File: src/rtl/lab2_pkg.sv
// ============================================================================
// lab2_pkg : shared state encoding and default constants for accum_frame8
// Rev 1.0
// ============================================================================
`default_nettype none

package lab2_pkg;

    typedef enum logic {
        ACCUM = 1'b0,
        DONE  = 1'b1
    } state_t;

    localparam int DEF_WIDTH   = 8;
    localparam int DEF_COUNT_N = 4;

    localparam logic [7:0] SAT_MAX = 8'h7F;
    localparam logic [7:0] SAT_MIN = 8'h80;

endpackage

`default_nettype wire

File: src/rtl/partI_add.sv
// ============================================================================
// partI_add : lab ripple adder with carry-in, carry-out and signed overflow
// Rev 1.0
// ============================================================================
`default_nettype none

module partI_add #(
    parameter int WIDTH = 8
) (
    input  logic             cin,
    input  logic [WIDTH-1:0] a,
    input  logic [WIDTH-1:0] b,
    output logic [WIDTH-1:0] sum,
    output logic             cout,
    output logic             overflow
);

    logic [WIDTH:0] w_full;

    assign w_full   = {1'b0, a} + {1'b0, b} + {{WIDTH{1'b0}}, cin};
    assign sum      = w_full[WIDTH-1:0];
    assign cout     = w_full[WIDTH];
    // b is the effective operand, so subtract overflow is covered by the same rule
    assign overflow = (~a[WIDTH-1] & ~b[WIDTH-1] &  sum[WIDTH-1]) |
                      ( a[WIDTH-1] &  b[WIDTH-1] & ~sum[WIDTH-1]);

endmodule

`default_nettype wire

File: src/rtl/accum_frame8.sv
// ============================================================================
// accum_frame8 : framed add/sub accumulator with sticky overflow and result
//                handshake. Define ACCUM_SAT_EN for saturating accumulation.
// Rev 1.0
// ============================================================================
`default_nettype none

module accum_frame8
    import lab2_pkg::*;
#(
    parameter int WIDTH   = DEF_WIDTH,
    parameter int COUNT_N = DEF_COUNT_N,
    parameter int CNT_W   = 8
) (
    input  logic             clk,
    input  logic             reset_n,
    input  logic             clear,
    input  logic             in_valid,
    output logic             in_ready,
    input  logic [WIDTH-1:0] in_data,
    input  logic             in_sub,
    output logic             out_valid,
    input  logic             out_ready,
    output logic [WIDTH-1:0] out_data,
    output logic             out_ovf,
    output logic             acc_cout,
    output logic [CNT_W-1:0] op_count
);

    localparam logic [CNT_W-1:0] C_LAST = CNT_W'(COUNT_N - 1);

    state_t             r_state;
    logic [WIDTH-1:0]   r_acc;
    logic               r_cout;
    logic               r_sticky;
    logic [CNT_W-1:0]   r_cnt;
    logic               r_out_valid;
    logic [WIDTH-1:0]   r_out_data;
    logic               r_out_ovf;

    logic [WIDTH-1:0]   w_b;
    logic [WIDTH-1:0]   w_sum;
    logic               w_cout;
    logic               w_ovf;
    logic [WIDTH-1:0]   w_acc_next;
    logic               w_accept;

    assign w_b = in_sub ? ~in_data : in_data;

    partI_add #(
        .WIDTH    (WIDTH)
    ) u_add (
        .cin      (in_sub),
        .a        (r_acc),
        .b        (w_b),
        .sum      (w_sum),
        .cout     (w_cout),
        .overflow (w_ovf)
    );

`ifdef ACCUM_SAT_EN
    // on overflow both effective operands share a sign; clamp toward it
    assign w_acc_next = !w_ovf         ? w_sum   :
                        r_acc[WIDTH-1] ? SAT_MIN : SAT_MAX;
`else
    assign w_acc_next = w_sum;
`endif

    assign in_ready = reset_n & (r_state == ACCUM) & ~clear;
    assign w_accept = in_valid & in_ready;

    always_ff @(posedge clk or negedge reset_n) begin
        if (!reset_n) begin
            r_state     <= ACCUM;
            r_acc       <= '0;
            r_cout      <= 1'b0;
            r_sticky    <= 1'b0;
            r_cnt       <= '0;
            r_out_valid <= 1'b0;
            r_out_data  <= '0;
            r_out_ovf   <= 1'b0;
        end else if (clear) begin
            r_state     <= ACCUM;
            r_acc       <= '0;
            r_cout      <= 1'b0;
            r_sticky    <= 1'b0;
            r_cnt       <= '0;
            r_out_valid <= 1'b0;
        end else begin
            case (r_state)
                ACCUM: begin
                    if (w_accept) begin
                        r_acc    <= w_acc_next;
                        r_cout   <= w_cout;
                        r_sticky <= r_sticky | w_ovf;
                        r_cnt    <= r_cnt + CNT_W'(1);
                        if (r_cnt == C_LAST) begin
                            r_state     <= DONE;
                            r_out_data  <= w_acc_next;
                            r_out_ovf   <= r_sticky | w_ovf;
                            r_out_valid <= 1'b1;
                        end
                    end
                end
                DONE: begin
                    // acc_cout deliberately survives the frame hand-off
                    if (out_ready) begin
                        r_state     <= ACCUM;
                        r_acc       <= '0;
                        r_sticky    <= 1'b0;
                        r_cnt       <= '0;
                        r_out_valid <= 1'b0;
                    end
                end
                default: r_state <= ACCUM;
            endcase
        end
    end

    assign out_valid = r_out_valid;
    assign out_data  = r_out_data;
    assign out_ovf   = r_out_ovf;
    assign acc_cout  = r_cout;
    assign op_count  = r_cnt;

endmodule

`default_nettype wire

File: config.mk
export PLATFORM = asap7
export DESIGN_NAME = accum_frame8
export DESIGN_NICKNAME = d
export VERILOG_FILES = /design/src/rtl/lab2_pkg.sv /design/src/rtl/partI_add.sv /design/src/rtl/accum_frame8.sv
export SDC_FILE = /design/constraint.sdc
export NUM_CORES = 1
export LEC_CHECK = 0
export ABC_AREA = 1
export BUFFER_PORTS_ARGS = -buffer_cell BUFx4_ASAP7_75t_R
export CAP_MARGIN = 10
export CORE_ASPECT_RATIO = 1.75
export CORE_MARGIN = 2
export CORE_UTILIZATION = 57
export CORNER = TC
export DETAILED_ROUTE_END_ITERATION = 10
export PLACE_DENSITY = 0.81
export SYNTH_ARGS = -nofsm -noshare
export SYNTH_HDL_FRONTEND = slang
export SYNTH_SLANG_ARGS = --single-unit
File: constraint.sdc
# times in ps, capacitances in fF
create_clock -name clk -period 290 [get_ports clk]
set_input_delay 43.5 -clock clk [delete_from_list [all_inputs] [get_ports clk]]
set_output_delay 43.5 -clock clk [all_outputs]
set_load 5 [all_outputs]
==> load_flow_metrics.sql, run 1 <==
INSERT INTO impl_metrics (metric_group, metric, value, unit) VALUES
('place', 'placed_cell_areas', '34.54', 'um^2'),
('finish', 'final_design_area_no_fill', '35.12', 'um^2'),
('detailed_routing', 'drt_first_pass_iters', '2', ''),
('clock_tree', 'insertion_delay', '50', 'ps'),
('clock_tree', 'cts_made_buffers', '5', ''),
('logic_synthesis', 'seq_area_frac_synth', '39.48', '%'),
('place', 'buffer_ports.inserted', '33', ''),
('detailed_routing', 'post_drt_wl_per_cell', '1.587', 'um'),
('sta', 'finalMaxSlewViolations', '0', ''),
('power_and_ir_drop', 'power_frac_clock', '16.4', '%'),
('detailed_routing', 'drcViolationCount', '0', ''),
('setup_path', 'worstReg2RegStart', 'r_acc[0]', ''),
('grt', 'largest_net_degree_at_the_start_of_global_routing', '30', ''),
('grt', 'grt_total_ovfl', '0', ''),
('logic_synthesis', 'synth.avg_cell_area', '0.1379', 'um^2'),
('detailed_routing', 'via_count', '1931', ''),
('setup_path', 'ff2ff_setup_slack', '16', 'ps'),
('finish', 'area_growth', '26.12', '%'),
('floorplan', 'die_height', '13.25', 'um'),
('grt', 'grt_first_pass_wirelength', '908', 'um'),
('logic_synthesis', 'netlist.area_leader.share', '39.48', '%'),
('clock_tree', 'cts.hold.buffers_added', '0', ''),
('place', 'finalWeightedCongestion', '0.5748', ''),
('clock_tree', 'root_buffer', 'BUFx2', ''),
('clock_tree', 'cts_max_path_buffers', '2', ''),
('sta', 'layout_min_cycle_time', '273.5', 'ps'),
('logic_synthesis', 'synth_xor_area_share', '11.88', '%'),
('clock_tree', 'cts_tree', 'built', ''),
('logic_synthesis', 'synthesis.area', '27.85', 'um^2'),
('place', 'dp_hpwl', '455', 'um'),
('clock_tree', 'path_clk_slew', '28', 'ps'),
('finish', 'ratio_of_cells_with_drive_above_1_in_the_final_layout', '28.00', '%'),
('power_and_ir_drop', 'cellLeakagePower', '0.02536', 'uW'),
('power_and_ir_drop', 'combPwrFrac', '51.1', '%'),
('outcome', 'run_status', 'finished, final reports clean', ''),
('floorplan', 'design.die.area', '123.0', 'um^2'),
('logic_synthesis', 'ys_ff_latch', '29', ''),
('detailed_routing', 'drt_wl_total', '541', 'um'),
('clock_tree', 'cts_max_level', '2', ''),
('logic_synthesis', 'netlist_instances', '202', ''),
('logic_synthesis', 'synth_async_sr_flop_share', '100.0', '%'),
('sta', 'min_period_over_period', '94.33', '%'),
('logic_synthesis', 'synth_compound_area_share', '17.91', '%'),
('clock_tree', 'cts_setup_buffers', '0', ''),
('setup_path', 'worst_path_max_delay_cell', 'DFFASRHQNx1', ''),
('logic_synthesis', 'synth_simple_gate_area_share', '21.78', '%'),
('floorplan', 'core', '46.19', 'um^2'),
('setup_path', 'worst_path_largest_cell_delay', '62', 'ps'),
('power_and_ir_drop', 'power_frac_seq', '32.6', '%'),
('floorplan', 'initial_core_util', '60.29', '%'),
('setup_path', 'crit_top_cell', 'INVx1', ''),
('power_and_ir_drop', 'switching_power', '171.5', 'uW'),
('setup_path', 'cp_data_required_time', '321', 'ps'),
('sta', 'rsz0062_at_grt', 'false', ''),
('run', 'total_of_max_cap_violations', '0', ''),
('detailed_routing', 'antenna_left', '0', ''),
('detailed_routing', 'drt-vias-per-instance', '5.663', ''),
('sta', 'setup_viol', '0', ''),
('finish', 'commonest_cells_after_routing_fill_and_taps_aside', '40 x INVx1, 33 x BUFx4, 29 x DFFASRHQNx1, 29 x TIEHIx1, 22 x NOR2x1', ''),
('setup_path', 'critical_path_class', 'reg -> reg', ''),
('setup_path', 'timing.critical_path.arrival', '304', 'ps'),
('logic_synthesis', 'main_combinational_cell_family_by_area_after_synthesis', 'simple AND/OR/NAND/NOR gates', ''),
('sta', 'timing.final.ws_setup', '16.45', 'ps'),
('place', 'dp_worst_setup_slack', '-1.092', 'ps'),
('finish', 'final_common_cell', 'INVx1', ''),
('setup_path', 'setup.worst_path.start', 'r_acc[0]', ''),
('logic_synthesis', 'synth_area_leaders', 'DFFASRHQNx1 39%, NOR2x1 6.9%, XOR2x2 6.9%', ''),
('sta', 'worst_slew_pin_slew', '91.65', 'ps'),
('setup_path', 'crit_path_max_fanout', '2', ''),
('setup_path', 'worst_setup_path_endpoint', 'out_data[6]', ''),
('clock_tree', 'cts_repair_resize_count', '0', '');
logic make-up after synthesis:
logic type,count (synthesis)
other,1
xor gates and xnor gates,20
adders and majority gates,1
and+or+nand+nor,62
AOI/OAI and AO/OA,45
DFF,29
buffers and inverters,44
cell usage after synthesis (2+ instances only):
cell type     n
OA21x2        3
INVx1        40
OR3x1         2
AO32x1        4
NOR2x1       22
AND2x2        4
NOR2x2        2
DFFASRHQNx1  29
AOI21x1      12
XNOR2x1       2
AO21x1       11
XOR2x1        5
AND3x1        4
OAI21x1      11
NAND2x1      19
AND2x4        2
BUFx3         2
XOR2x2       12
flip-flops by register name, indices dropped and copies added (netlist names):
name and cells:
acc_cout 1, op_count 8, out_data 8, out_ovf 1, out_valid 1, r_acc 8
r_state 1, r_sticky 1
how the worst min path moves through the flow:
stage	startpoint	endpoint	slack [ps]	depth (start not counted)
after global routing	clear	acc_cout	17	3
after detailed placement	op_count[7]	op_count[7]	66	1
after floorplan	reset_n	acc_cout	22	0
final	clear	acc_cout	20	3
after CTS	clear	acc_cout	18	3
after global placement	op_count[7]	op_count[7]	65	1
power groups by stage:
stage,registers [uW],clock network (uW),logic [uW]
final,133,66.6,208
after global routing,134,71.2,218
after CTS,133,66.9,211
after detailed placement,136,0,210
after global placement,135,0,209
after floorplan,134,0,155
per-stage QoR:
step / TNS (ps) / std cells / hold WS, ps / total power, uW
after floorplan: 0 / 230 / 22.34 / 288.8
after global placement: 0 / 333 / 64.52 / 344.1
after detailed placement: -1.092 / 333 / 65.65 / 345.7
after CTS: 0 / 341 / 18.37 / 410.5
after global routing: 0 / 341 / 17.41 / 423.9
final: 0 / 341 / 20.26 / 407.5
layer usage:
| layer | routed length [um] | part of all wire [%] | vias to the layer above | track usage [%] |
|---|---|---|---|---|
| M7 | 0 | 0 | - | 0 |
| M6 | 0 | 0 | 0 | 0 |
| M5 | 28 | 5.2 | 0 | 2.515 |
| M4 | 46 | 8.5 | 29 | 2.313 |
| M3 | 308 | 57 | 108 | 12.79 |
| M2 | 157 | 29 | 1055 | 9.557 |
| M1 | - | - | 739 | - |
area by class of cell:
| class | count | area (um^2) |
|---|---|---|
| Multi-Input combinational cell | 128 | 14.57 |
| Fill cell | 254 | 11.07 |
| Sequential cell | 29 | 10.99 |
| Timing Repair Buffer | 40 | 3.980 |
| Tap cell | 66 | 1.925 |
| Inverter | 41 | 1.808 |
| Tie cell | 29 | 1.268 |
| Clock buffer | 8 | 0.5832 |
critical path, delay by kind of cell (launching register included):
kind | cells | cell delay (ps)
flip-flops | 1 | 62
AO/OA/AOI/OAI | 2 | 23
AND/OR/NAND/NOR | 3 | 61
buffers and inverters | 3 | 46
XOR/XNOR | 1 | 31
adder cells (fa/ha/maj) | 1 | 31
(Power assumes the default switching activity.)
==> run 2, diff against run 1 <==
--- a/config.mk
+++ b/config.mk
@@ -5,15 +5,14 @@
 export SDC_FILE = /design/constraint.sdc
 export NUM_CORES = 1
 export LEC_CHECK = 0
-export ABC_AREA = 1
 export BUFFER_PORTS_ARGS = -buffer_cell BUFx4_ASAP7_75t_R
 export CAP_MARGIN = 10
 export CORE_ASPECT_RATIO = 1.75
 export CORE_MARGIN = 2
-export CORE_UTILIZATION = 57
+export CORE_UTILIZATION = 59
 export CORNER = TC
 export DETAILED_ROUTE_END_ITERATION = 10
-export PLACE_DENSITY = 0.81
+export PLACE_DENSITY = 0.83
 export SYNTH_ARGS = -nofsm -noshare
 export SYNTH_HDL_FRONTEND = slang
 export SYNTH_SLANG_ARGS = --single-unit
==> run 2 against run 1 <==
Against the previous run: the run now ends with negative setup slack unresolved; non-clock buffer count rose by 53; fmax decreased by 29%; clock power rose by 6.3%; first-iteration DRC count up 24%; global-route usage up 1.2 points; flip-flop and latch count unchanged; synthesized cell count is 31% higher; synthesized area up 22%; setup slack got worse by 110 ps; critical path type unchanged; largest power group unchanged.
==> load_flow_metrics.sql, run 2 <==
INSERT INTO impl_metrics (metric_group, metric, value, unit) VALUES
('logic_synthesis', 'netlist_top_cells_count', '51 x INVx1, 29 x DFFASRHQNx1, 20 x AO21x1', ''),
('clock_tree', 'cts_max_path_buffers', '2', ''),
('finish', 'commonest_cells_after_routing_fill_and_taps_aside', '58 x BUFx3, 50 x INVx1, 33 x BUFx4', ''),
('logic_synthesis', 'synth.avg_cell_area', '0.1280', 'um^2'),
('outcome', 'violations', 'negative setup slack', ''),
('logic_synthesis', 'synth_area_leaders', 'DFFASRHQNx1 32%, INVx1 6.6%, XNOR2x2 6.1%', ''),
('sta', 'timing.final.ws_setup', '-94.99', 'ps'),
('logic_synthesis', 'netlist_instances', '265', ''),
('setup_path', 'crit_path_max_fanout', '4', ''),
('finish', 'non_filler_instance_count_after_layout', '451', ''),
('detailed_routing', 'via_count', '2758', ''),
('finish', 'regArea', '10.99', 'um^2'),
('place', 'dp_hpwl', '624.1', 'um'),
('detailed_routing', 'antenna_left', '0', ''),
('setup_path', 'critical_path.n_buffers_inverters', '3', ''),
('clock_tree', 'cts_max_level', '2', ''),
('sta', 'worst_slew_pin_slew', '91.71', 'ps'),
('grt', 'gr-usage-all-layers', '6.825', '%'),
('finish', 'area_growth', '34.05', '%'),
('setup_path', 'worst_path_dominant_cell_family', 'compound AO/OA/AOI/OAI gates', ''),
('setup_path', 'startpoint_type', 'flip-flop', ''),
('sta', 'timing.final.hold_violations', '0', ''),
('clock_tree', 'root_buffer', 'BUFx2', ''),
('detailed_routing', 'drcViolationCount', '0', ''),
('clock_tree', 'path_clk_slew', '29', 'ps'),
('logic_synthesis', 'netlist.area_leader.share', '32.42', '%'),
('sta', 'layout_min_cycle_time', '385.0', 'ps'),
('setup_path', 'cp_data_required_time', '322', 'ps'),
('grt', 'grt_total_ovfl', '0', ''),
('floorplan', 'num_rows', '36', ''),
('finish', 'ratio_of_cells_with_drive_above_1_in_the_final_layout', '44.06', '%'),
('grt', 'grt_first_pass_wirelength', '1241', 'um'),
('sta', 'worst_hold_slack', '19.65', 'ps'),
('power_and_ir_drop', 'worst_ir_drop_vdd', '4.909', 'mV'),
('logic_synthesis', 'synth_cell_type_count', '38', ''),
('grt', 'vias_in_the_first_global_route', '2704', ''),
('floorplan', 'initial_core_util', '61.53', '%'),
('logic_synthesis', 'synthesis.yosys.warnings', '1', ''),
('finish', 'finish.net_count', '394', ''),
('grt', 'largest_net_degree_at_the_start_of_global_routing', '30', ''),
('finish', 'nFillCells', '270', ''),
('hold_path', 'hold_path_class', 'in -> reg', ''),
('floorplan', 'design.die.area', '136.5', 'um^2'),
('detailed_routing', 'drt_first_pass_iters', '4', ''),
('floorplan', 'boundaryPins', '34', ''),
('detailed_routing', 'drt-vias-per-instance', '6.115', ''),
('floorplan', 'die_width', '9.731', 'um'),
('place', 'finalWeightedCongestion', '0.5650', ''),
('detailed_routing', 'post_drt_wl_per_cell', '1.670', 'um'),
('logic_synthesis', 'synthesis.area', '33.91', 'um^2'),
('logic_synthesis', 'seq_area_frac_synth', '32.42', '%'),
('logic_synthesis', 'yosys.cell_count.top_type', 'INVx1', ''),
('setup_path', 'worst_path_max_delay_cell', 'DFFASRHQNx1', ''),
('outcome', 'run_status', 'complete, but fails checks', ''),
('logic_synthesis', 'synth_async_sr_flop_share', '100.0', '%'),
('power_and_ir_drop', 'cellPowerDensity', '8242', 'nW/um^2'),
('clock_tree', 'cts.sink_count', '29', ''),
('detailed_routing', 'initialDrtViolationCount', '46', ''),
('logic_synthesis', 'ys_ff_latch', '29', ''),
('clock_tree', 'cts_made_buffers', '5', ''),
('sta', 'setup_viol', '12', ''),
('floorplan', 'die_height', '14.03', 'um'),
('place', 'buffer_ports.inserted', '33', ''),
('setup_path', 'setup.worst_path.end_class', 'flip-flop', ''),
('sta', 'finalMaxSlewViolations', '0', ''),
('sta', 'min_period_over_period', '132.8', '%'),
('detailed_routing', 'detailroute.wirelength.m3', '452', 'um'),
('power_and_ir_drop', 'cellLeakagePower', '0.03948', 'uW'),
('logic_synthesis', 'ys_dominant_reg_cell', 'DFFASRHQNx1', ''),
('sta', 'rsz0062_at_grt', 'true', ''),
('detailed_routing', 'drt_wl_total', '753', 'um'),
('sta', 'worst_clock_skew', '4.982', 'ps'),
('setup_path', 'timing.critical_path.arrival', '417', 'ps'),
('detailed_routing', 'm2_length', '222', 'um'),
('clock_tree', 'insertion_delay', '50', 'ps'),
('place', 'dp_cells', '439', ''),
('run', 'total_of_max_cap_violations', '0', ''),
('setup_path', 'critical_path_class', 'reg -> reg', ''),
('setup_path', 'critical_path.cell_chain', 'INVx1 -> AND2x2 -> AO21x1 -> FAx1 -> INVx1 -> OA211x2 -> OA31x2 -> BUFx3 -> AO211x2 -> NAND3x1 -> AND2x2 -> AO32x1', ''),
('finish', 'multi_input_area', '19.51', 'um^2'),
('setup_path', 'worst_path_largest_cell_delay', '64', 'ps'),
('finish', 'final_common_cell', 'BUFx3', ''),
('logic_synthesis', 'synth_top_area_cell', 'DFFASRHQNx1', ''),
('finish', 'insertedDiodeCount', '0', ''),
('clock_tree', 'cts.hold.buffers_added', '0', ''),
('floorplan', 'core', '55.11', 'um^2'),
('detailed_routing', 'dr_wl_m4', '49', 'um'),
('sta', 'timing.max_slew.rel_slack', '71.34', '%'),
('clock_tree', 'cts_tree', 'built', ''),
('sta', 'max_freq', '2597', 'MHz');
[run 2: changes by cell type after synthesis, sizes merged, moves of 9 or more]
| cell | before | now |
|---|---|---|
| OR3 | 2 | 11 |
| XNOR2 | 3 | 13 |
| BUF | 3 | 14 |
| XOR2 | 17 | 5 |
| AOI21 | 12 | 3 |
| AO21 | 11 | 20 |
| INV | 41 | 51 |
| NOR2 | 24 | 10 |
[run 2: timing repair]
action / CTS / global route
endpoints found under the setup margin: 12 / 15
pin swaps: 14 / 20
setup buffers: 6 / 2
gates resized for setup: 2 / 3
[run 2: kinds of logic (layout without fill, tap and decap cells)]
kind of cell | count (synthesis) | in the layout | synth area share, %
and+or+nand+nor | 79 | 79 | 21.20
AOI/OAI and AO/OA | 70 | 70 | 26.23
buffers and inverters | 65 | 151 | 10.10
DFF | 29 | 29 | 32.42
xor gates and xnor gates | 18 | 18 | 8.555
adders and majority gates | 3 | 3 | 1.376
other | 1 | 29 | 0.1290
[run 2: power by group]
group	total (uW)	internal, uW	switching [uW]
clock	70.8	32.4	38.5
sequential	107	93.7	13.3
combinational	197	105	92.0
total	375	231	144
[run 2: cell type report]
| class | instances | area share [%] |
|---|---|---|
| clock buffer | 7 | 1.347 |
| inverter | 51 | 4.939 |
| multi-input combinational | 170 | 42.91 |
| sequential | 29 | 24.18 |
| tap | 72 | 4.618 |
| tie | 29 | 2.790 |
| timing repair buffer | 93 | 19.21 |
[run 2: layer usage]
metal	GRT usage, %	part of all wire (%)
M6	0	0
M3	17.00	60
M5	2.352	3.7
M2	11.86	29
M7	0	0
M4	1.183	6.5
[run 2: worst register-to-register path, stage by stage, from the launching register on]
cell	delay [ps]
DFFASRHQNx1	64
INVx1	15
AND2x2	23
AO21x1	27
FAx1	31
INVx1	25
OA211x2	43
OA31x2	27
BUFx3	21
AO211x2	25
NAND3x1	20
AND2x2	23
AO32x1	23
[run 2: path summary, 6_finish.rpt]
kind                           start  slack, ps  cells after the start     endpoint
setup / recovery            r_acc[0]        -95                     12     r_acc[6]
hold / removal             out_ready         20                      3      r_state
setup reg to reg            r_acc[0]        -95                     12     r_acc[6]
hold reg to reg             r_sticky         57                      1     r_sticky
max in group asynchronous    reset_n        240                      2  op_count[6]
min in group asynchronous    reset_n         20                      2  op_count[1]
[run 2: stage by stage]
| stage | setup TNS, ps | util [%] | setup slack [ps] | area, um^2 | power (uW) |
|---|---|---|---|---|---|
| detailed placement | -678.0 | 80.34 | -85.88 | 44.28 | 296.7 |
| floorplan | -424.2 | - | -87.62 | 35.20 | 240.1 |
| global route | -695.9 | 82.49 | -107.0 | 45.46 | 387.1 |
| global placement | -634.3 | 80.34 | -80.53 | 44.28 | 293.4 |
| CTS | -500.9 | 82.20 | -85.31 | 45.30 | 369.0 |
| finish | -590.1 | 82.49 | -94.99 | 45.46 | 374.7 |
==> run 3, diff against run 2 <==
--- a/config.mk
+++ b/config.mk
@@ -9,10 +9,11 @@
 export CAP_MARGIN = 10
 export CORE_ASPECT_RATIO = 1.75
 export CORE_MARGIN = 2
-export CORE_UTILIZATION = 59
+export CORE_UTILIZATION = 60
 export CORNER = TC
+export CTS_BUF_LIST = BUFx2_ASAP7_75t_R BUFx4_ASAP7_75t_R BUFx8_ASAP7_75t_R
 export DETAILED_ROUTE_END_ITERATION = 10
-export PLACE_DENSITY = 0.83
+export PLACE_DENSITY = 0.84
 export SYNTH_ARGS = -nofsm -noshare
 export SYNTH_HDL_FRONTEND = slang
 export SYNTH_SLANG_ARGS = --single-unit
==> run 3 against run 2 <==
Against the previous run: the run still ends with negative setup slack unresolved; die area fell by 1.1%; register-to-register slack better by 6 ps; cell count up 0.44%; count of clock-buffer cells in the layout unchanged; critical endpoint unchanged; largest cell class unchanged.
==> load_flow_metrics.sql, run 3 (same netlist as run 2, synthesis figures left out) <==
INSERT INTO impl_metrics (metric_group, metric, value, unit) VALUES
('setup_path', 'timing.critical_path.arrival', '410', 'ps'),
('clock_tree', 'cts.hold.buffers_added', '0', ''),
('finish', 'ratio_of_cells_with_drive_above_1_in_the_final_layout', '44.36', '%'),
('clock_tree', 'cts.sink_count', '29', ''),
('floorplan', 'die_width', '9.683', 'um'),
('grt', 'global_route.usage.m4', '1.114', '%'),
('finish', 'commonest_cells_after_routing_fill_and_taps_aside', '60 x BUFx3, 50 x INVx1, 33 x BUFx4', ''),
('floorplan', 'die_height', '13.95', 'um'),
('place', 'dp_hpwl', '628.7', 'um'),
('floorplan', 'initial_core_util', '62.13', '%'),
('grt', 'global_route.usage.m2', '11.89', '%'),
('sta', 'timing.max_slew.rel_slack', '72.53', '%'),
('setup_path', 'ff2ff_setup_slack', '-89', 'ps'),
('floorplan', 'design.die.area', '135.0', 'um^2'),
('grt', 'largest_net_degree_at_the_start_of_global_routing', '30', ''),
('setup_path', 'setup.worst_path.end_class', 'flip-flop', ''),
('clock_tree', 'insertion_delay', '49', 'ps'),
('detailed_routing', 'drt-vias-per-instance', '6.079', ''),
('clock_tree', 'cts_made_buffers', '5', ''),
('setup_path', 'worstReg2RegStart', 'r_acc[0]', ''),
('setup_path', 'crit_path_max_fanout', '4', ''),
('detailed_routing', 'initialDrtViolationCount', '58', ''),
('setup_path', 'cp_data_required_time', '322', 'ps'),
('finish', 'insertedDiodeCount', '0', ''),
('setup_path', 'startpoint_type', 'flip-flop', ''),
('finish', 'nFillCells', '263', ''),
('power_and_ir_drop', 'cellLeakagePower', '0.03989', 'uW'),
('sta', 'timing.final.ws_setup', '-88.51', 'ps'),
('clock_tree', 'cts_tree', 'built', ''),
('sta', 'worst_slew_pin_slew', '87.89', 'ps'),
('grt', 'vias_in_the_first_global_route', '2652', ''),
('detailed_routing', 'drt_wl_total', '757', 'um'),
('outcome', 'violations', 'negative setup slack', ''),
('clock_tree', 'cts_max_path_buffers', '2', ''),
('hold_path', 'whs_path_depth', '3', ''),
('sta', 'min_period_over_period', '130.5', '%'),
('place', 'buffer_ports.inserted', '33', ''),
('detailed_routing', 'drt_first_pass_iters', '4', ''),
('run', 'total_of_max_cap_violations', '0', ''),
('grt', 'grt_total_ovfl', '0', ''),
('finish', 'multi_input_area', '19.51', 'um^2'),
('outcome', 'run_status', 'complete, but fails checks', ''),
('floorplan', 'core', '54.59', 'um^2'),
('clock_tree', 'path_clk_slew', '27', 'ps'),
('hold_path', 'hold-path-endpoint', 'r_state', ''),
('sta', 'worst_clock_skew', '3.424', 'ps'),
('sta', 'rsz0062_at_grt', 'true', ''),
('finish', 'area_growth', '34.57', '%'),
('sta', 'layout_min_cycle_time', '378.5', 'ps'),
('setup_path', 'critical_path.reg2reg.endpoint', 'r_acc[6]', ''),
('place', 'dp_cells', '441', ''),
('finish', 'final_common_cell', 'BUFx3', ''),
('floorplan', 'boundaryPins', '34', ''),
('power_and_ir_drop', 'post-layout-total-power', '380.3', 'uW'),
('detailed_routing', 'drcViolationCount', '0', ''),
('grt', 'use_m3', '16.74', '%'),
('detailed_routing', 'post_drt_wl_per_cell', '1.671', 'um'),
('detailed_routing', 'antenna_left', '0', ''),
('grt', 'grt_most_used_layer', 'M3', ''),
('detailed_routing', 'via_count', '2754', ''),
('place', 'finalWeightedCongestion', '0.5840', ''),
('setup_path', 'critical_path_class', 'reg -> reg', ''),
('floorplan', 'num_rows', '36', ''),
('power_and_ir_drop', 'cellPowerDensity', '8332', 'nW/um^2'),
('power_and_ir_drop', 'worst_ir_drop_vdd', '5.128', 'mV'),
('clock_tree', 'cts_max_level', '2', ''),
('sta', 'max_freq', '2642', 'MHz'),
('grt', 'grt_first_pass_wirelength', '1199', 'um'),
('sta', 'timing.final.hold_violations', '0', ''),
('finish', 'non_filler_instance_count_after_layout', '453', ''),
('setup_path', 'r2r.worst_path.cells', '12', ''),
('finish', 'regArea', '10.99', 'um^2'),
('hold_path', 'hold_path_class', 'in -> reg', ''),
('hold_path', 'hold_path.startpoint', 'out_ready', ''),
('finish', 'finish.net_count', '396', ''),
('grt', 'gr-usage-all-layers', '6.807', '%'),
('sta', 'setup_viol', '11', ''),
('sta', 'finalMaxSlewViolations', '0', ''),
('clock_tree', 'root_buffer', 'BUFx2', '');
## run 3: changes by cell type in the layout (fill, tap and decap cells not counted), sizes merged
cell | before | now
BUF | 100 | 102
## run 3: worst max-delay path, stage by stage, from the launching register on
cell         delay (ps)
DFFASRHQNx1          62
INVx1                13
AND2x2               21
AO21x1               27
FAx1                 30
INVx1                22
OA211x2              42
OA31x2               27
BUFx3                20
AO211x2              26
NAND3x1              20
AND2x2               24
AO32x1               26
## run 3: where the power goes
group | leakage [uW] | internal (uW) | switching (uW) | total, uW
Sequential | 0.00454 | 93.7 | 11.1 | 105
Clock | 0.000648 | 32.4 | 38.6 | 71.0
Combinational | 0.0347 | 108 | 96.0 | 204
## run 3: worst max-delay path by stage
stage | start | to | slack [ps] | depth (start not counted)
after floorplan | r_acc[0] | r_acc[6] | -88 | 11
after CTS | r_acc[0] | r_acc[6] | -84 | 11
after detailed placement | in_data[0] | r_acc[6] | -87 | 11
after global routing | r_acc[0] | r_acc[6] | -102 | 12
after global placement | in_data[0] | r_acc[6] | -81 | 11
final | r_acc[0] | r_acc[6] | -89 | 12
## run 3: area by class of cell
type                       count  share of cell area, %
tap                           72                  4.601
sequential                    29                  24.09
tie                           29                  2.780
multi-input combinational    170                  42.75
inverter                      51                  4.920
clock buffer                   7                  1.342
timing repair buffer          95                  19.52
## run 3: per-stage QoR
step	area, um^2	TNS, ps	hold WS [ps]	util (%)	setup WS [ps]
floorplan	35.20	-424.2	22.34	-	-87.62
global placement	44.45	-561.6	56.32	81.44	-81.02
detailed placement	44.45	-604.8	57.37	81.44	-87.40
CTS	45.42	-476.2	19.61	83.20	-84.40
global route	45.64	-646.6	17.26	83.60	-102.4
finish	45.64	-512.0	20.84	83.60	-88.51
## run 3: metal layers
metal	routed length, um	share of wire [%]
M7	0	0
M6	0	0
M5	26	3.4
M4	49	6.5
M3	445	59
M2	235	31
## run 3: what timing repair did
action / in CTS / in global routing
pin swaps: 11 / 15
setup endpoints to repair: 11 / 13
resized for setup: 0 / 2
setup buffers: 5 / 3
